The PDK used here is IHP SG13G2 with a modified .lib file: the timing, capacitance and power values were changed, while the .lef, .gds and wire RC files are unchanged. All results below are for the modified .lib, and differ from what the original PDK gives.

**config.mk**
```make
export PLATFORM = ihp-sg13g2
export DESIGN_NAME = idex_skid_reg
export DESIGN_NICKNAME = d
export VERILOG_FILES = /design/src/rtl/idex_skid_reg.sv
export SDC_FILE = /design/constraint.sdc
export NUM_CORES = 1
export LEC_CHECK = 0
export ABC_AREA = 1
export BUFFER_PORTS_ARGS = -buffer_cell sg13g2_buf_2
export CAP_MARGIN = 20
export CORE_AREA = 20 20 209 174
export DETAILED_ROUTE_END_ITERATION = 16
export DIE_AREA = 0 0 229 194
export GPL_TIMING_DRIVEN = 0
export LIB_FILES = /design/modified/sg13g2_stdcell_typ_1p20V_25C.lib
export PLACE_DENSITY = 0.81
export SYNTH_ARGS = -nofsm -noshare
export SYNTH_HDL_FRONTEND = slang
export SYNTH_SLANG_ARGS = --single-unit
```
**constraint.sdc**
```tcl
create_clock -name clk -period 1.36 [get_ports clk]
set_input_delay 0.204 -clock clk [delete_from_list [all_inputs] [get_ports clk]]
set_output_delay 0.204 -clock clk [all_outputs]
set_load 0.005 [all_outputs]
```
**src/rtl/idex_skid_reg.sv**
```systemverilog
// ============================================================================
// idex_skid_reg : ID/EX stage register with valid/ready, optional skid entry,
//                 synchronous flush and saturating stall counter.
// Revision 1.0
// ============================================================================
`default_nettype none

module idex_skid_reg #(
  parameter int DATA_W   = 32,
  parameter int RADDR_W  = 5,
  parameter int ALUOP_W  = 8,
  parameter int ALUSEL_W = 3,
  parameter int SKID     = 1,
  parameter int CNT_W    = 16
) (
  input  logic                clk,
  input  logic                rst_n,
  input  logic                flush,
  input  logic                in_valid,
  output logic                in_ready,
  input  logic [DATA_W-1:0]   in_reg1_data,
  input  logic [DATA_W-1:0]   in_reg2_data,
  input  logic [RADDR_W-1:0]  in_wr_address,
  input  logic                in_wr_enable,
  input  logic [ALUOP_W-1:0]  in_alu_op,
  input  logic [ALUSEL_W-1:0] in_alu_sel,
  output logic                out_valid,
  input  logic                out_ready,
  output logic [DATA_W-1:0]   out_reg1_data,
  output logic [DATA_W-1:0]   out_reg2_data,
  output logic [RADDR_W-1:0]  out_wr_address,
  output logic                out_wr_enable,
  output logic [ALUOP_W-1:0]  out_alu_op,
  output logic [ALUSEL_W-1:0] out_alu_sel,
  input  logic                cnt_clr,
  output logic [CNT_W-1:0]    stall_cnt
);

  localparam int PAYLOAD_W = 2*DATA_W + RADDR_W + 1 + ALUOP_W + ALUSEL_W;
  localparam int WE_BIT    = ALUOP_W + ALUSEL_W;

  localparam logic [1:0] ST_EMPTY = 2'd0;
  localparam logic [1:0] ST_ONE   = 2'd1;
  localparam logic [1:0] ST_FULL  = 2'd2;

  localparam logic [CNT_W-1:0] CNT_MAX = '1;

  logic [1:0]           r_state;
  logic [1:0]           w_next_state;
  logic                 w_accept;
  logic                 w_emit;
  logic [PAYLOAD_W-1:0] w_in_bundle;
  logic [PAYLOAD_W-1:0] r_main;
  logic [PAYLOAD_W-1:0] r_skid;
  logic [CNT_W-1:0]     r_stall_cnt;

  assign w_in_bundle = {in_reg1_data, in_reg2_data, in_wr_address,
                        in_wr_enable, in_alu_op, in_alu_sel};
  assign w_accept    = in_valid & in_ready;
  assign w_emit      = out_valid & out_ready;

  // State register
  always_ff @(posedge clk or negedge rst_n) begin
    if (!rst_n) begin
      r_state <= ST_EMPTY;
    end else begin
      r_state <= w_next_state;
    end
  end

  // Next-state logic
  always_comb begin
    w_next_state = r_state;
    if (flush) begin
      w_next_state = ST_EMPTY;
    end else begin
      case (r_state)
        ST_EMPTY: if (w_accept) w_next_state = ST_ONE;
        ST_ONE: begin
          if (w_emit && !w_accept)      w_next_state = ST_EMPTY;
          else if (!w_emit && w_accept) w_next_state = (SKID != 0) ? ST_FULL : ST_ONE;
        end
        ST_FULL:  if (w_emit) w_next_state = ST_ONE;
        default:  w_next_state = ST_EMPTY;
      endcase
    end
  end

  // Output logic
  always_comb begin
    out_valid = (r_state != ST_EMPTY);
  end

  generate
    if (SKID != 0) begin : g_ready_registered
      // Decoded from state flops only, so no combinational path from out_ready
      assign in_ready = (r_state != ST_FULL);
    end else begin : g_ready_passthru
      assign in_ready = out_ready | ~out_valid;
    end
  endgenerate

  // Main payload register
  always_ff @(posedge clk or negedge rst_n) begin
    if (!rst_n) begin
      r_main <= '0;
    end else if (flush) begin
      r_main <= '0;
    end else begin
      case (r_state)
        ST_EMPTY: if (w_accept) r_main <= w_in_bundle;
        ST_ONE: begin
          if (w_emit) begin
            if (w_accept) r_main <= w_in_bundle;
            else          r_main[WE_BIT] <= 1'b0;
          end
        end
        ST_FULL:  if (w_emit) r_main <= r_skid;
        default:  r_main <= '0;
      endcase
    end
  end

  // Skid entry only fills when the output is stalled and decode pushes anyway
  always_ff @(posedge clk or negedge rst_n) begin
    if (!rst_n) begin
      r_skid <= '0;
    end else if (flush) begin
      r_skid <= '0;
    end else if ((SKID != 0) && (r_state == ST_ONE) && !w_emit && w_accept) begin
      r_skid <= w_in_bundle;
    end
  end

  always_ff @(posedge clk or negedge rst_n) begin
    if (!rst_n) begin
      r_stall_cnt <= '0;
    end else if (cnt_clr) begin
      r_stall_cnt <= '0;
    end else if (in_valid && !in_ready && !flush && (r_stall_cnt != CNT_MAX)) begin
      r_stall_cnt <= r_stall_cnt + CNT_W'(1);
    end
  end

  assign {out_reg1_data, out_reg2_data, out_wr_address,
          out_wr_enable, out_alu_op, out_alu_sel} = r_main;
  assign stall_cnt = r_stall_cnt;

endmodule

`default_nettype wire

```
**ihp-sg13g2_excerpts/config.mk**
```make
# Excerpt of ihp-sg13g2/config.mk
# A value set with ?= is a default, which the design's own settings replace.
export DONT_USE_CELLS += \
sg13g2_lgcp_1 \
sg13g2_sighold \
sg13g2_slgcp_1 \
sg13g2_dfrbp_2
export IO_PLACER_V ?= Metal2
export IO_PLACER_H ?= Metal3
export MIN_ROUTING_LAYER    ?= Metal2
export MAX_ROUTING_LAYER    ?= Metal5
```
**ihp-sg13g2_excerpts/tech.lef**
```lef
# Excerpt of ihp-sg13g2/lef/sg13g2_tech.lef
LAYER Metal2
  TYPE ROUTING ;
  DIRECTION VERTICAL ;
  PITCH 0.48 ;
  WIDTH 0.20 ;
END Metal2
LAYER Metal3
  TYPE ROUTING ;
  DIRECTION HORIZONTAL ;
  PITCH 0.42 ;
  WIDTH 0.20 ;
END Metal3
LAYER Metal4
  TYPE ROUTING ;
  DIRECTION VERTICAL ;
  PITCH 0.48 ;
  WIDTH 0.20 ;
END Metal4
LAYER Metal5
  TYPE ROUTING ;
  DIRECTION HORIZONTAL ;
  PITCH 0.42 ;
  WIDTH 0.20 ;
END Metal5
# Excerpt of ihp-sg13g2/lef/sg13g2_stdcell.lef
SITE CoreSite
  CLASS CORE ;
  SIZE 0.48 BY 3.78 ;
END CoreSite
```
**ihp-sg13g2_excerpts/setRC.tcl**
```tcl
# Excerpt of ihp-sg13g2/setRC.tcl
# Resistance in kohm and capacitance in pF, per um of wire. Final timing uses extracted values instead.
set_layer_rc -layer Metal2 -resistance 2.53519E-03 -capacitance 1.69121E-04
set_layer_rc -layer Metal3 -resistance 1.54329E-03 -capacitance 1.82832E-04
set_layer_rc -layer Metal4 -resistance 6.31424E-04 -capacitance 1.66454E-04
set_layer_rc -layer Metal5 -resistance 6.84051E-04 -capacitance 8.57431E-05
set_wire_rc -signal -resistance 2.07259E-03 -capacitance 1.73072E-04
set_wire_rc -clock -resistance 2.48603E-03 -capacitance 1.44812E-04
```
**ihp-sg13g2_excerpts/modified/cells.lib**
```liberty
/* modified .lib (not the original values) */
/* An excerpt, not the whole library; the values are the modified ones that the flow read. Cells:
   for some kinds of gate, the type with the most total area after synthesis (run 1). Some cells of
   the worst setup path after synthesis (run 1) are included. Delay tables are given for some arcs
   of that path, cut to the rows and columns near its slews and loads. The other tables are samples,
   cut to their first index points. Everything else is left out. */
/* /design/modified/sg13g2_stdcell_typ_1p20V_25C.lib (modified) */
library (sg13g2_stdcell_typ_1p20V_25C) {
  delay_model : table_lookup;
  capacitive_load_unit (1,pf);
  leakage_power_unit : "1pW";
  time_unit : "1ns";
  voltage_unit : "1V";
  nom_voltage : 1.2;
  power_lut_template (POWER_7x7ds1) {
    variable_1 : input_transition_time;
    variable_2 : total_output_net_capacitance;
  }
  lu_table_template (TIMING_DELAY_7x7ds1) {
    variable_1 : input_net_transition;
    variable_2 : total_output_net_capacitance;
  }
  power_lut_template (passive_POWER_7x1ds1) {
    variable_1 : input_transition_time;
  }
  cell (sg13g2_a21oi_1) {
    area : 9.072;
    cell_leakage_power : 77.8444;
    pin (Y) {
      direction : "output";
      function : "!((A1*A2)+B1)";
      max_capacitance : 0.3;
      internal_power () {
        related_pin : "B1";
        rise_power (POWER_7x7ds1) {
          index_1 ("0.0186, 0.0966");
          index_2 ("0.001, 0.0234");
          values ( \
            "0.00176382, 0.00211574", \
            "0.00171707, 0.00192001" \
          );
        }
      }
    }
    pin (A1) {
      direction : "input";
      capacitance : 0.00286322;
    }
    pin (A2) {
      direction : "input";
      capacitance : 0.00289702;
    }
    pin (B1) {
      direction : "input";
      capacitance : 0.00273438;
    }
  }
  cell (sg13g2_a21oi_2) {
    area : 14.5152;
    pin (Y) {
      direction : "output";
      function : "!((A1*A2)+B1)";
      max_capacitance : 0.6;
      timing () {
        related_pin : "A1";
        timing_sense : negative_unate;
        timing_type : combinational;
        cell_fall (TIMING_DELAY_7x7ds1) {
          index_1 ("0.0186, 0.0966");
          index_2 ("0.001, 0.0468, 0.078");
          values ( \
            "0.019852, 0.073496, 0.108804", \
            "0.0350481, 0.096613, 0.132174" \
          );
        }
      }
    }
    pin (A1) {
      direction : "input";
      capacitance : 0.00552239;
    }
    pin (A2) {
      direction : "input";
      capacitance : 0.00577627;
    }
    pin (B1) {
      direction : "input";
      capacitance : 0.0053581;
    }
  }
  cell (sg13g2_buf_1) {
    area : 7.2576;
    cell_leakage_power : 137.896;
    pin (X) {
      direction : "output";
      function : "A";
      max_capacitance : 0.3;
    }
    pin (A) {
      direction : "input";
      capacitance : 0.00210495;
    }
  }
  cell (sg13g2_buf_8) {
    area : 23.5872;
    pin (X) {
      direction : "output";
      function : "A";
      max_capacitance : 2.4;
      timing () {
        related_pin : "A";
        timing_sense : positive_unate;
        timing_type : combinational;
        cell_rise (TIMING_DELAY_7x7ds1) {
          index_1 ("0.0186, 0.0966, 0.174");
          index_2 ("0.001, 0.1872, 0.312");
          values ( \
            "0.0486072, 0.111979, 0.150143", \
            "0.0815003, 0.145895, 0.183929", \
            "0.1029, 0.169003, 0.206956" \
          );
        }
      }
    }
    pin (A) {
      direction : "input";
      capacitance : 0.00796618;
    }
  }
  cell (sg13g2_dfrbpq_1) {
    area : 48.9888;
    cell_leakage_power : 484.99;
    pin (Q) {
      direction : "output";
      function : "IQ";
      max_capacitance : 0.3;
      timing () {
        related_pin : "CLK";
        timing_sense : non_unate;
        timing_type : rising_edge;
        cell_rise (TIMING_DELAY_7x7ds1) {
          index_1 ("0.0186, 0.0966");
          index_2 ("0.001, 0.0234, 0.039");
          values ( \
            "0.151623, 0.214909, 0.256926", \
            "0.188067, 0.251911, 0.29404" \
          );
        }
      }
    }
    pin (CLK) {
      direction : "input";
      capacitance : 0.00216035;
      internal_power () {
        rise_power (passive_POWER_7x1ds1) {
          index_1 ("0.0186, 0.0966");
          values ( \
            "0.010384, 0.0100209" \
          );
        }
      }
    }
    pin (D) {
      direction : "input";
      capacitance : 0.0011073;
    }
    pin (RESET_B) {
      direction : "input";
      capacitance : 0.00396759;
    }
    ff (IQ,IQN) {
      clear : "RESET_B'";
      clocked_on : "CLK";
      next_state : "D";
    }
  }
  cell (sg13g2_inv_1) {
    area : 5.4432;
    cell_leakage_power : 54.1828;
    pin (Y) {
      direction : "output";
      function : "!(A)";
      max_capacitance : 0.3;
      timing () {
        related_pin : "A";
        timing_sense : negative_unate;
        timing_type : combinational;
        cell_rise (TIMING_DELAY_7x7ds1) {
          index_1 ("0.0186, 0.0966, 0.174");
          index_2 ("0.001, 0.0234");
          values ( \
            "0.0152179, 0.0628237", \
            "0.0294767, 0.0942605", \
            "0.0365999, 0.119162" \
          );
        }
      }
    }
    pin (A) {
      direction : "input";
      capacitance : 0.00312552;
    }
  }
  cell (sg13g2_mux2_1) {
    area : 18.144;
    cell_leakage_power : 238.949;
    pin (X) {
      direction : "output";
      function : "(!S*A0)+(S*A1)";
      max_capacitance : 0.3;
      timing () {
        related_pin : "A0";
        timing_sense : positive_unate;
        timing_type : combinational;
        cell_rise (TIMING_DELAY_7x7ds1) {
          index_1 ("0.0186, 0.0966, 0.174");
          index_2 ("0.001, 0.0234");
          values ( \
            "0.0451022, 0.0854183", \
            "0.0653764, 0.105882", \
            "0.0791729, 0.120189" \
          );
        }
      }
    }
    pin (A0) {
      direction : "input";
      capacitance : 0.00305861;
    }
    pin (A1) {
      direction : "input";
      capacitance : 0.00317307;
    }
    pin (S) {
      direction : "input";
      capacitance : 0.00555534;
    }
  }
  cell (sg13g2_nand2_2) {
    area : 10.8864;
    cell_leakage_power : 184.684;
    pin (Y) {
      direction : "output";
      function : "!(A*B)";
      max_capacitance : 0.6;
      timing () {
        related_pin : "A";
        timing_sense : negative_unate;
        timing_type : combinational;
        cell_fall (TIMING_DELAY_7x7ds1) {
          index_1 ("0.0186, 0.0966, 0.174, 0.3294");
          index_2 ("0.001, 0.0468");
          values ( \
            "0.0227624, 0.105359", \
            "0.0399046, 0.139306", \
            "0.0495767, 0.168791", \
            "0.0625951, 0.215182" \
          );
        }
      }
    }
    pin (A) {
      direction : "input";
      capacitance : 0.0062067;
    }
    pin (B) {
      direction : "input";
      capacitance : 0.00634157;
    }
  }
  cell (sg13g2_nor2b_1) {
    area : 9.072;
    cell_leakage_power : 164.125;
    pin (Y) {
      direction : "output";
      function : "!(A+!B_N)";
      max_capacitance : 0.3;
      internal_power () {
        related_pin : "B_N";
        rise_power (POWER_7x7ds1) {
          index_1 ("0.0186, 0.0966");
          index_2 ("0.001, 0.0234, 0.039");
          values ( \
            "0.00362365, 0.00376256, 0.00375264", \
            "0.0035409, 0.00371871, 0.00379651" \
          );
        }
      }
    }
    pin (A) {
      direction : "input";
      capacitance : 0.00242649;
    }
    pin (B_N) {
      direction : "input";
      capacitance : 0.00188072;
    }
  }
  cell (sg13g2_nor2b_2) {
    area : 12.7008;
    pin (Y) {
      direction : "output";
      function : "!(A+!B_N)";
      max_capacitance : 0.6;
      timing () {
        related_pin : "A";
        timing_sense : negative_unate;
        timing_type : combinational;
        cell_fall (TIMING_DELAY_7x7ds1) {
          index_1 ("0.0186, 0.0966");
          index_2 ("0.001, 0.0468");
          values ( \
            "0.0114298, 0.0434408", \
            "0.0223984, 0.0697748" \
          );
        }
      }
    }
    pin (A) {
      direction : "input";
      capacitance : 0.00470747;
    }
    pin (B_N) {
      direction : "input";
      capacitance : 0.00222479;
    }
  }
  cell (sg13g2_o21ai_1) {
    area : 9.072;
    cell_leakage_power : 103.845;
    pin (Y) {
      direction : "output";
      function : "!((A1+A2)*B1)";
      max_capacitance : 0.3;
      timing () {
        related_pin : "A1";
        timing_sense : negative_unate;
        timing_type : combinational;
        cell_rise (TIMING_DELAY_7x7ds1) {
          index_1 ("0.0186, 0.0966, 0.174");
          index_2 ("0.001, 0.0234");
          values ( \
            "0.0494627, 0.165484", \
            "0.0705577, 0.189464", \
            "0.0842742, 0.209986" \
          );
        }
      }
    }
    pin (A1) {
      direction : "input";
      capacitance : 0.00259609;
    }
    pin (A2) {
      direction : "input";
      capacitance : 0.00257226;
    }
    pin (B1) {
      direction : "input";
      capacitance : 0.00247142;
    }
  }
}
```
# results with the modified .lib
# Word level (Yosys, flattened, before mapping)
# Cells that the tools add are included.
[op_classes]
add_sub_neg = 1
n_mul = 0
div = 0
order_cmp = 0
eq_ne = 9
n_shift = 0
n_mux = 18
bitwise_logic = 2
reduce_logical = 18
[ops]
columns = ["cell", "count"]
rows = [
  ["81-bit 2-to-1 mux", 6],
  ["81-bit case mux with 3 select lines", 1],
  ["69-bit 2-to-1 mux", 1],
  ["16-bit 2-to-1 mux", 2],
  ["16-bit by 1-bit adder with 16-bit output (second input constant)", 1],
  ["16-bit inequality test (second input constant)", 1],
  ["3-bit inequality test (second input constant)", 4],
  ["11-bit 2-to-1 mux", 1],
  ["2-bit 2-to-1 mux", 5],
  ["1-bit logical AND", 7],
  ["2-bit case mux with 3 select lines", 1],
  ["3-bit AND reduction", 2],
  ["2-bit nonzero test", 3],
  ["1-bit logical NOT", 4],
  ["4-bit inequality test (second input constant)", 1],
  ["4-bit AND reduction", 1],
  ["1-bit bitwise AND", 2],
  ["2-bit by 1-bit == test with 1-bit output (second input constant)", 1],
  ["2-bit == test (second input constant)", 1],
  ["2-bit logical NOT", 1],
  ["2-bit inequality test (second input constant)", 1],
  ["1-bit 2-to-1 mux", 1],
]
[word_totals]
register_bits = 180
latchBits = 0
mem_bits_rw = 0
romBits = 0
output_inout_bits = 99
n_memories = 0

# Depth between registers and ports, before layout
# Gate-level depths: netlist (run 1).
[logic_depth]
ltp_word = 8
mapped_depth = 14

# Worst setup path before layout (run 1)
# No wires, ideal clock.
[synth_path]
path_kind = "reg2reg"
start = "register r_stall_cnt[0], in the netlist stall_cnt[0]"
end = "register r_stall_cnt[6], in the netlist stall_cnt[6]"
setup_ns = 0.110
arrival_ns = 0.974
t_required_ns = 1.250
slack_ns = 0.276
path_stages_with_launch = 15
synth_period_minus_slack_ns = 1.084
path_cell_list = "dfrbpq_1 > buf_8 > nand2_2 > nor4_2 > nand2_2 > nor4_2 > nand2_2 > nor3_2 > nand2_2 > nor3_2 > a21oi_2 > nor2b_2 > buf_8 > nor2b_2 > nor2_2"
[synth_via]
elab_chain_cells = 3
word_cells_on_any_way = 6
classes_between = "1 x add/sub; 1 x eq/ne; 2 x mux; 2 x reduce/logical"
[synth_lines]
columns = ["element", "line_no", "rtl"]
rows = [
  ["from (decl)", "55", "logic [CNT_W-1:0] r_stall_cnt;"],
  ["from (signal assigned)", "141", "r_stall_cnt <= r_stall_cnt + CNT_W'(1);"],
  ["16-bit by 1-bit adder with 16-bit output / 16-bit inequality test (equally long branches)", "141, 140", ""],
  ["16-bit 2-to-1 mux / 1-bit logical AND (equally long branches)", "140", "end else if (in_valid && !in_ready && !flush && (r_stall_cnt != CNT_MAX)) begin"],
  ["16-bit 2-to-1 mux / 2-bit nonzero test (equally long branches)", "n/a", ""],
]
# Parallel ways exist; a longest one is shown, timed or not. The select of a mux whose other input is x is not followed.
# A chain may end at the register's enable or synchronous reset.

# Final worst setup path (run 1)
[layout_path]
start = "register r_stall_cnt[0], in the netlist stall_cnt[0]"
end = "register r_stall_cnt[7], in the netlist stall_cnt[7]"
# Same word-level chain as after synthesis.

# Use of the excerpt's cells after synthesis (run 1)
[synth_cells_by_type]
columns = ["lib_cell", "count", "total_area_um2"]
rows = [
  ["dfrbpq_1", 180, 8818.0],
  ["a21oi_1", 165, 1496.9],
  ["nor2b_1", 140, 1270.1],
  ["inv_1", 193, 1050.5],
  ["buf_1", 57, 413.7],
  ["nor2b_2", 11, 139.7],
  ["o21ai_1", 11, 99.8],
  ["buf_8", 2, 47.2],
  ["nand2_2", 4, 43.5],
  ["mux2_1", 1, 18.1],
  ["a21oi_2", 1, 14.5],
  ["other types (14)", 171, 2033.4],
  ["total", 936, 15445.5],
]

# Cell delays on the worst setup path before layout (run 1)
# No wires, ideal clock.
[synth_path_start]
path_kind = "reg2reg"
launch_clock_arrival_ns = 0.0000
[synth_path_arcs]
columns = ["lib_cell", "pins", "edge_in_out", "input_transition_ns", "fanout", "load_pF", "arc_delay_ns", "out_arrival_ns"]
rows = [
  ["dfrbpq_1", "CLK->Q", "rise->rise", 0.0000, 2, 0.0131, 0.1770, 0.1770],
  ["buf_8", "A->X", "rise->rise", 0.0617, 6, 0.0209, 0.0736, 0.2506],
  ["nand2_2", "B->Y", "rise->fall", 0.0226, 2, 0.0068, 0.0389, 0.2896],
  ["nor4_2", "D->Y", "fall->rise", 0.0380, 6, 0.0204, 0.1061, 0.3957],
  ["nand2_2", "A->Y", "rise->fall", 0.1310, 1, 0.0044, 0.0523, 0.4480],
  ["nor4_2", "D->Y", "fall->rise", 0.0373, 4, 0.0144, 0.0850, 0.5330],
  ["nand2_2", "A->Y", "rise->fall", 0.1030, 4, 0.0120, 0.0650, 0.5980],
  ["nor3_2", "C->Y", "fall->rise", 0.0503, 3, 0.0115, 0.0592, 0.6572],
  ["nand2_2", "A->Y", "rise->fall", 0.0634, 2, 0.0068, 0.0442, 0.7014],
  ["nor3_2", "C->Y", "fall->rise", 0.0333, 3, 0.0115, 0.0561, 0.7575],
  ["a21oi_2", "A1->Y", "rise->fall", 0.0621, 7, 0.0196, 0.0519, 0.8094],
  ["nor2b_2", "A->Y", "fall->rise", 0.0443, 5, 0.0180, 0.0513, 0.8607],
  ["buf_8", "A->X", "rise->rise", 0.0539, 10, 0.0484, 0.0798, 0.9404],
  ["nor2b_2", "A->Y", "rise->fall", 0.0336, 1, 0.0045, 0.0162, 0.9567],
  ["nor2_2", "B->Y", "fall->rise", 0.0146, 1, 0.0011, 0.0173, 0.9739],
]
[synth_capture]
arrival_ns = 0.9739
t_required_ns = 1.2500
slack_ns = 0.2760

# results with the modified .lib
==> impl_metrics.toml, run 1 <==
[sta]
worst_pin_slew_ns = 0.237
fin_crit_sh_pct = 93.4
slew_violations = 0
skew_ns = 0.00300
hold_viol = 0
period_minus_slack_ns = 1.27
fmax_mhz = 787
drv_fanout = 1
setup_viol = 0
worst_slack_ns = 0.0893
rsz0062_at_grt = "false"
maxSlewHeadroom_pct = 90.5

[cts]
root_buffer = "buf_8"
clock-sinks = 180
h-tree-depth = 5
clock_latency_ns = 0.31
clockBufferDepth = 3
numCtsBuffers = 49
clk_pin_slew_ns = 0.02
cts_tree = "built"

[power]
pwr-share-clk_pct = 26.4
power_per_cell_area_nw_per_um2 = 693
peakVddDrop_v = 0.0263
sw_frac_of_total_pct = 22.3
p_int_uw = 10500
power_frac_seq_pct = 60.1
net-switching-power_uw = 3010
power.leakage_uw = 0.596
comb_power_share_pct = 13.5

[grt]
grt_pass1_wl_um = 55300
gr-usage-metal4_pct = 0.232
antenna_found_initial = 0
gr-max-usage-layer = "Metal2"
grt-ovfl-total = 0
grt_max_degree = 17
grt.metal3_usage_pct = 17.2
use_metal2_pct = 27.3
track_usage_pct = 10.9
grt_pass1_vias = 8001

[drt]
finalWirelength_um = 36500
drt_iter0_markers = 433
num_vias = 7697
first_pass_iters = 4
wl_per_cell_um = 28.5
avgViaCountPerCell = 6.00
drc = 0
final_antenna_net_count = 0

[synthesis]
synth_compound_area_share_pct = 18.9
synth_seq_cells = 180
ys.warnings.count = 1
synth_ff_type = "dfrbpq_1"
yosysSeqAreaShare_pct = 57.1
synthCells = 936
synth.distinct_cells = 25
muxShareOfSynthArea_pct = 0.117
synth_xor_area_share_pct = 0
synth.avg_cell_area_um2 = 16.5
syn-cell-area_um2 = 15400
synth_comb_area_leader = "compound AO/OA/AOI/OAI gates"
syn-num-nets = 1023
synth-simple-area-share_pct = 13.5

[status]
violations = "fanout limit"
status = "finished, violations left"

[finish]
drive_above_1_share_pct = 23.8
final_cell_mix = "216 x buf_2, 192 x inv_1, 180 x dfrbpq_1, 165 x a21oi_1, 145 x buf_1"
multi_input_area_um2 = 5030
finalInstanceArea_um2 = 19500
finalNetCount = 1360
area_growth_pct = 26.4
final_common_cell = "buf_2"
n_fill_cell = 1370
antenna_cells = 0
regArea_um2 = 8820
final_cells = 1283

[floorplan]
dieArea_um2 = 44400
core_um2 = 28500
io_pins = 186
fp-row-count = 40
tapCellCount = 0
die_w_um = 229
start_util_pct = 54.2
die_y_um = 194

[worst_hold_path]
hp-start = "in_alu_sel[2]"
hold_depth = 3
min_path_type = "primary input to register"

[placed_design]
io_buffers = 184
gp_congestion = 0.513
place_inst = 1214
dp_slack_ns = -0.301
place_area_um2 = 17800
dp_hpwl_um = 28100

[setup_path]
timing.rr.end = "stall_cnt[7]"
endpoint_kind = "register"
path_max_fanout = 8
critPathRequiredTime_ns = 1.56
crit_start = "stall_cnt[0]"
critical_path_class = "register to register"
ff2ff_path_depth = 14
cp.arrival_ns = 1.47
critical_path.startpoint_type = "register"
crit_end = "stall_cnt[7]"
reg2reg_from = "stall_cnt[0]"
rrSetupSlack_ns = 0.09

[run]
cap_violations = 0
-- cell type report --
class / instances / share of cell area [%]
Buffer: 68 / 2.84
Clock buffer: 61 / 8.26
Inverter: 193 / 5.39
Multi-Input combinational cell: 494 / 25.8
Sequential cell: 180 / 45.2
Timing Repair Buffer: 287 / 12.6
-- registers in the layout, indices dropped and copies added (netlist names) --
register   cells
r_main        81
r_skid        81
r_state        2
stall_cnt     16
-- cell families (layout without fill, tap and decap cells) --
group           Yosys count  in the layout
buf+inv                 262            609
simple gates            222            222
mux                       1              1
flops                   180            180
compound gates          271            271
-- through the flow --
stage               utilization (%)  setup TNS, ns  total power (uW)  hold slack, ns
global route                   68.5              0             14100          0.0221
finish                         68.5              0             13500          0.0508
floorplan                         -              0              8980           0.235
detailed placement             62.4         -15.11              9980           0.237
global placement               60.0        -119.90              9820           0.235
CTS                            68.2              0             13600          0.0240
-- worst min-delay path by stage --
stage / end / slack, ns
3_3_place_gp: r_main[80] / 0.23
2_1_floorplan: r_skid[12] / 0.23
4_1_cts: r_skid[2] / 0.02
6_report: r_skid[2] / 0.05
5_1_grt: r_skid[1] / 0.02
3_5_place_dp: r_main[80] / 0.24
-- power groups by stage --
stage / Combinational [uW] / Clock (uW) / Sequential, uW
finish: 1830 / 3570 / 8130
global route: 2090 / 3820 / 8190
CTS: 1850 / 3600 / 8130
detailed placement: 1810 / 0 / 8160
global placement: 1670 / 0 / 8150
floorplan: 852 / 0 / 8130
-- layer usage --
layer	wire (um)	vias to the layer above	part of all wire, %
Metal5	36	-	0.099
Metal4	1040	4	2.8
Metal3	16200	171	44
Metal2	19300	3593	53
Metal1	-	3929	-
-- what timing repair did --
action	4_1_cts	5_1_grt
gates resized for setup	13	8
endpoints found under the setup margin	56	112
setup buffers	0	9
pin swaps	0	2
gates cloned	0	0
hold endpoints to repair	0	0
hold buffers	0	0
-- synthesized netlist by cell type, types with 4 or more instances --
library cell	n	share of area, %
nor2b_2	11	0.90
dfrbpq_1	180	57
a221oi_1	80	7.5
a21oi_1	165	9.7
nand2_2	4	0.28
nor2_1	25	1.2
a22oi_1	14	0.98
buf_2	9	0.53
o21ai_1	11	0.65
nor3_1	16	0.94
nor2b_1	140	8.2
inv_1	193	6.8
nand2_1	4	0.19
buf_1	57	2.7
nor2_2	10	0.70
-- worst max-delay path, cell delays in order (launching register included) --
cell and delay, ns:
dfrbpq_1 0.19, buf_8 0.07, nand2_2 0.04, nor4_2 0.11, nand2_2 0.05, nor4_2 0.10, nand2_2 0.07, nor3_2 0.07
nand2_2 0.06, nor3_2 0.07, a21oi_2 0.06, buf_4 0.07, buf_2 0.10, nor3_1 0.07, nor2_2 0.03
(Power assumes the default switching activity.)
==> run 2, diff against run 1 <==
--- a/config.mk
+++ b/config.mk
@@ -8,12 +8,12 @@
 export ABC_AREA = 1
 export BUFFER_PORTS_ARGS = -buffer_cell sg13g2_buf_2
 export CAP_MARGIN = 20
-export CORE_AREA = 20 20 209 174
+export CORE_AREA = 20 20 218 182
 export DETAILED_ROUTE_END_ITERATION = 16
-export DIE_AREA = 0 0 229 194
+export DIE_AREA = 0 0 238 202
 export GPL_TIMING_DRIVEN = 0
 export LIB_FILES = /design/modified/sg13g2_stdcell_typ_1p20V_25C.lib
-export PLACE_DENSITY = 0.81
+export PLACE_DENSITY = 0.77
 export SYNTH_ARGS = -nofsm -noshare
 export SYNTH_HDL_FRONTEND = slang
 export SYNTH_SLANG_ARGS = --single-unit
==> constraint.sdc (replaced) <==
create_clock -name clk -period 1.1 [get_ports clk]
set_input_delay 0.165 -clock clk [delete_from_list [all_inputs] [get_ports clk]]
set_output_delay 0.165 -clock clk [all_outputs]
set_load 0.005 [all_outputs]
# results with the modified .lib
==> impl_metrics.toml, run 2 (same netlist as run 1, synthesis figures left out) <==
[drt]
top_layer = "Metal5"
wl_metal3_um = 16900
final_antenna_net_count = 0
wl_metal4_um = 1410
avgViaCountPerCell = 6.05
drc = 0
drt_iter0_markers = 430
num_vias = 7985
metal2Wirelength_um = 19700
first_pass_iters = 4
finalWirelength_um = 38000
wl_per_cell_um = 28.8

[cts]
clockBufferDepth = 3
clock_latency_ns = 0.32
cts_tree = "built"
clk_pin_slew_ns = 0.02
clock-sinks = 180
numCtsBuffers = 49
root_buffer = "buf_8"
h-tree-depth = 5

[sta]
setup_viol = 0
worst_slack_ns = 0.0473
finalSetupTns_ns = 0
fin_crit_sh_pct = 95.7
drv_fanout = 1
hold_viol = 0
rsz0062_at_grt = "true"
worst_pin_slew_ns = 0.247
maxSlewHeadroom_pct = 90.1
slew_violations = 0
fmax_mhz = 950
period_minus_slack_ns = 1.05
skew_ns = 0.0204

[placed_design]
dp_hpwl_um = 28100
gp_congestion = 0.560
io_buffers = 184
dp_slack_ns = -0.556
place_area_um2 = 17800

[finish]
antenna_cells = 0
final_cell_mix = "219 x buf_2, 191 x inv_1, 173 x dfrbpq_1, 165 x a21oi_1, 147 x buf_1"
area_growth_pct = 31.4
finalInstanceArea_um2 = 20300
final_common_cell = "buf_2"
finalNetCount = 1396
drive_above_1_share_pct = 25.8

[grt]
grt_pass1_vias = 8121
antenna_found_initial = 0
track_usage_pct = 10.1
grt-ovfl-total = 0
grt_pass1_wl_um = 57000
grt_max_degree = 17

[run]
cap_violations = 0

[power]
p_total_uw = 16900
p_int_uw = 13100
comb_power_share_pct = 14.3
pwr-share-clk_pct = 26.3
power_frac_seq_pct = 59.4
peakVddDrop_v = 0.0126
net-switching-power_uw = 3820
power_per_cell_area_nw_per_um2 = 835
sw_frac_of_total_pct = 22.5
power.leakage_uw = 0.720

[floorplan]
start_util_pct = 49.2
io_pins = 186
fp-row-count = 42
core_um2 = 31400
die_y_um = 202
die_w_um = 238
tapCellCount = 0
dieArea_um2 = 48100

[setup_path]
cp.arrival_ns = 1.25
critical_path.startpoint_type = "register"
critPathRequiredTime_ns = 1.30
endpoint_kind = "register"
critical_path_class = "register to register"
path_max_fanout = 8

[status]
violations = "fanout limit"
status = "finished, violations left"

[worst_hold_path]
min_path_type = "primary input to register"
[run 2: cell types whose count changed in the layout (fill, tap and decap cells not counted), moves of 2 or more]
cell           change
buf_4              +2
buf_1              +2
nor3_2             +6
buf_16             +2
buf_8             +11
nor3_1             -6
nor2_1             -2
dfrbpq_1           -7
dlygate4sd3_1     +16
nor2_2             +2
dfrbpq_2           +7
buf_2              +3
[run 2: timing repair]
item	in CTS	in global routing
hold buffers	13	3
hold endpoints to repair	19	4
setup buffers	25	9
pin swaps	6	4
gates resized for setup	53	37
setup endpoints to repair	156	147
[run 2: power by group through the flow]
stage	Clock (uW)	Combinational (uW)	Sequential, uW
after floorplan	0	1050	10000
after global placement	0	2090	10100
after detailed placement	0	2250	10100
after CTS	4470	2350	10100
after global routing	4750	2750	10100
final	4460	2410	10100
[run 2: layout make-up]
type,instances,area [um^2]
Fill cell,1522,11100
Sequential cell,180,8830
Multi-Input combinational cell,494,5100
Timing Repair Buffer,325,3120
Clock buffer,61,1610
Inverter,193,1060
Buffer,66,572
[run 2: critical path, stage by stage, from the launching register on]
cell      delay [ns]
dfrbpq_2        0.18
nand2_2         0.05
nor4_2          0.10
nand2_2         0.05
nor4_2          0.07
nand2_2         0.05
nor3_2          0.06
nand2_2         0.05
nor3_2          0.06
a21oi_2         0.06
nor2b_2         0.04
buf_8           0.07
buf_16          0.06
nor2b_2         0.02
nor2_2          0.02
[run 2: path summary, 6_finish.rpt]
path	endpoint	slack, ns	startpoint	cells after the start
worst max register to register	stall_cnt[11]	0.05	stall_cnt[0]	14
worst max-delay path	stall_cnt[11]	0.05	stall_cnt[0]	14
max in group asynchronous	r_main[37]	0.13	rst_n	6
worst min-delay path	r_skid[50]	0.04	in_reg1_data[1]	5
min in group asynchronous	stall_cnt[9]	0.32	rst_n	3
worst min register to register	r_main[18]	0.24	r_main[18]	2
[run 2: metrics by stage]
| stage | hold WS (ns) | instances | utilization (%) |
|---|---|---|---|
| 5_1_grt | 0.00392 | 1319 | 64.6 |
| 2_1_floorplan | 0.235 | 936 | - |
| 3_3_place_gp | 0.234 | 1120 | 54.5 |
| 3_5_place_dp | 0.236 | 1214 | 56.7 |
| 4_1_cts | 0.0227 | 1309 | 63.7 |
| 6_report | 0.0425 | 1319 | 64.6 |
[run 2: per-layer routing]
metal / track usage [%] / up-vias
Metal1: - / 4014
Metal2: 24.9 / 3722
Metal3: 16.5 / 247
Metal4: 0.0631 / 2
Metal5: 0 / -
==> run 3, diff against run 2 <==
--- a/config.mk
+++ b/config.mk
@@ -14,6 +14,7 @@
 export GPL_TIMING_DRIVEN = 0
 export LIB_FILES = /design/modified/sg13g2_stdcell_typ_1p20V_25C.lib
 export PLACE_DENSITY = 0.77
+export REMOVE_ABC_BUFFERS = 1
 export SYNTH_ARGS = -nofsm -noshare
 export SYNTH_HDL_FRONTEND = slang
 export SYNTH_SLANG_ARGS = --single-unit
# results with the modified .lib
==> impl_metrics.toml, run 3 (same netlist as run 1, synthesis figures left out) <==
[status]
status = "finished, violations left"
violations = "fanout limit, setup timing"

[power]
power.leakage_uw = 0.732
power_per_cell_area_nw_per_um2 = 832
peakVddDrop_v = 0.00927

[drt]
finalWirelength_um = 38700
wl_metal3_um = 16700
metal2Wirelength_um = 20200
top_layer = "Metal5"
wl_per_cell_um = 29.7
drt_iter0_markers = 525
avgViaCountPerCell = 6.15
num_vias = 7995
first_pass_iters = 5
wl_metal4_um = 1790
drc = 0
final_antenna_net_count = 0

[floorplan]
io_pins = 186
die_y_um = 202
core_um2 = 31400
tapCellCount = 0
start_util_pct = 49.2
die_w_um = 238
fp-row-count = 42
dieArea_um2 = 48100

[sta]
fmax_mhz = 828
finalSetupTns_ns = -1.37
worst_pin_slew_ns = 0.217
setup_viol = 15
slew_violations = 0
skew_ns = 0.00635
hold_viol = 0
maxSlewHeadroom_pct = 91.3
drv_fanout = 1
period_minus_slack_ns = 1.21
worst_slack_ns = -0.108
rsz0062_at_grt = "true"
fin_crit_sh_pct = 110

[cts]
clock_latency_ns = 0.31
clk_pin_slew_ns = 0.02
root_buffer = "buf_8"
cts_tree = "built"
h-tree-depth = 5
clockBufferDepth = 3
clock-sinks = 180
numCtsBuffers = 49

[setup_path]
endpoint_kind = "register"
slowest_stage = "dfrbpq_2"
crit_family = "simple AND/OR/NAND/NOR gates"
critical_path_class = "register to register"
max_stage_delay_ns = 0.19
path_max_fanout = 7
cp_cell_sequence = "inv_1, nor4_2, nand2_2, nor4_2, nand2_2, nor3_2, nand2_2, nor3_2, a21oi_2, buf_8, buf_16, buf_4, nor3_1, nor2_2"
crit_top_cell = "nand2_2"
critPathRequiredTime_ns = 1.30
cp.arrival_ns = 1.40
crit_buf_inv = 4
critical_path.startpoint_type = "register"

[grt]
track_usage_pct = 10.3
grt_pass1_wl_um = 58000
grt_max_degree = 17
antenna_found_initial = 0
grt_pass1_vias = 8168
grt-ovfl-total = 0

[placed_design]
place_inst = 1187
io_buffers = 185
gp_congestion = 0.562
dp_hpwl_um = 27000
place_area_um2 = 17500
dp_slack_ns = -0.977

[finish]
fin_util_pct = 65.4
drive_above_1_share_pct = 27.8
antenna_cells = 0
final_cells = 1301
final_common_cell = "buf_2"
finalNetCount = 1378
finalInstanceArea_um2 = 20500
n_fill_cell = 1450
final_cell_mix = "219 x buf_2, 191 x inv_1, 173 x dfrbpq_1, 162 x a21oi_1, 138 x nor2b_1"
area_growth_pct = 32.9

[worst_hold_path]
min_path_type = "primary input to register"

[run]
cap_violations = 0
-- run 3: final cells by class --
type / count / area, um^2 / area share (%)
sequential: 180 / 8830 / 43.0
multi-input combinational: 494 / 5100 / 24.9
timing repair buffer: 373 / 3920 / 19.1
clock buffer: 61 / 1610 / 7.86
inverter: 193 / 1060 / 5.15
-- run 3: stage by stage --
| stage | hold slack, ns | power [uW] |
|---|---|---|
| 3_5_place_dp | 0.237 | 12300 |
| 2_1_floorplan | 0.209 | 11200 |
| 5_1_grt | 0.0209 | 17800 |
| 6_report | 0.0514 | 17100 |
| 4_1_cts | 0.00255 | 16900 |
| 3_3_place_gp | 0.234 | 12300 |
-- run 3: metal layers --
metal | track usage [%] | vias to the layer above
Metal1 | - | 3973
Metal2 | 26.1 | 3738
Metal3 | 15.8 | 282
Metal4 | 0.225 | 2
Metal5 | 0 | -
-- run 3: tightest hold or removal path: cells and delay by family --
family	cells	cell delay [ns]
and+or+nand+nor	2	0.08
buffers and inverters	2	0.07
AOI/OAI and AO/OA	1	0.02
-- run 3: final timing paths --
kind                       depth (start not counted)      endpoint        startpoint  slack, ns
min reg2reg                                        2    r_main[51]        r_main[51]       0.24
max in group asynchronous                          6    r_main[30]             rst_n       0.13
min                                                5    r_skid[71]  in_reg1_data[22]       0.05
max                                               14  stall_cnt[6]      stall_cnt[4]      -0.11
max reg2reg                                       14  stall_cnt[6]      stall_cnt[4]      -0.11
min in group asynchronous                          3    r_skid[32]             rst_n       0.36
-- run 3: repair_timing --
| item | 4_1_cts | 5_1_grt |
|---|---|---|
| hold buffers | 11 | 1 |
| pin swaps | 5 | 10 |
| endpoints found under the setup margin | 136 | 125 |
| gates resized for setup | 104 | 51 |
| gates cloned | 0 | 0 |
| setup buffers | 49 | 7 |
| hold endpoints to repair | 18 | 1 |
-- run 3: power breakdown --
| group | internal, uW | total (uW) | switching (uW) |
|---|---|---|---|
| sequential | 9680 | 10100 | 418 |
| combinational | 1000 | 2510 | 1510 |
| clock | 2520 | 4470 | 1950 |
| total | 13200 | 17100 | 3870 |
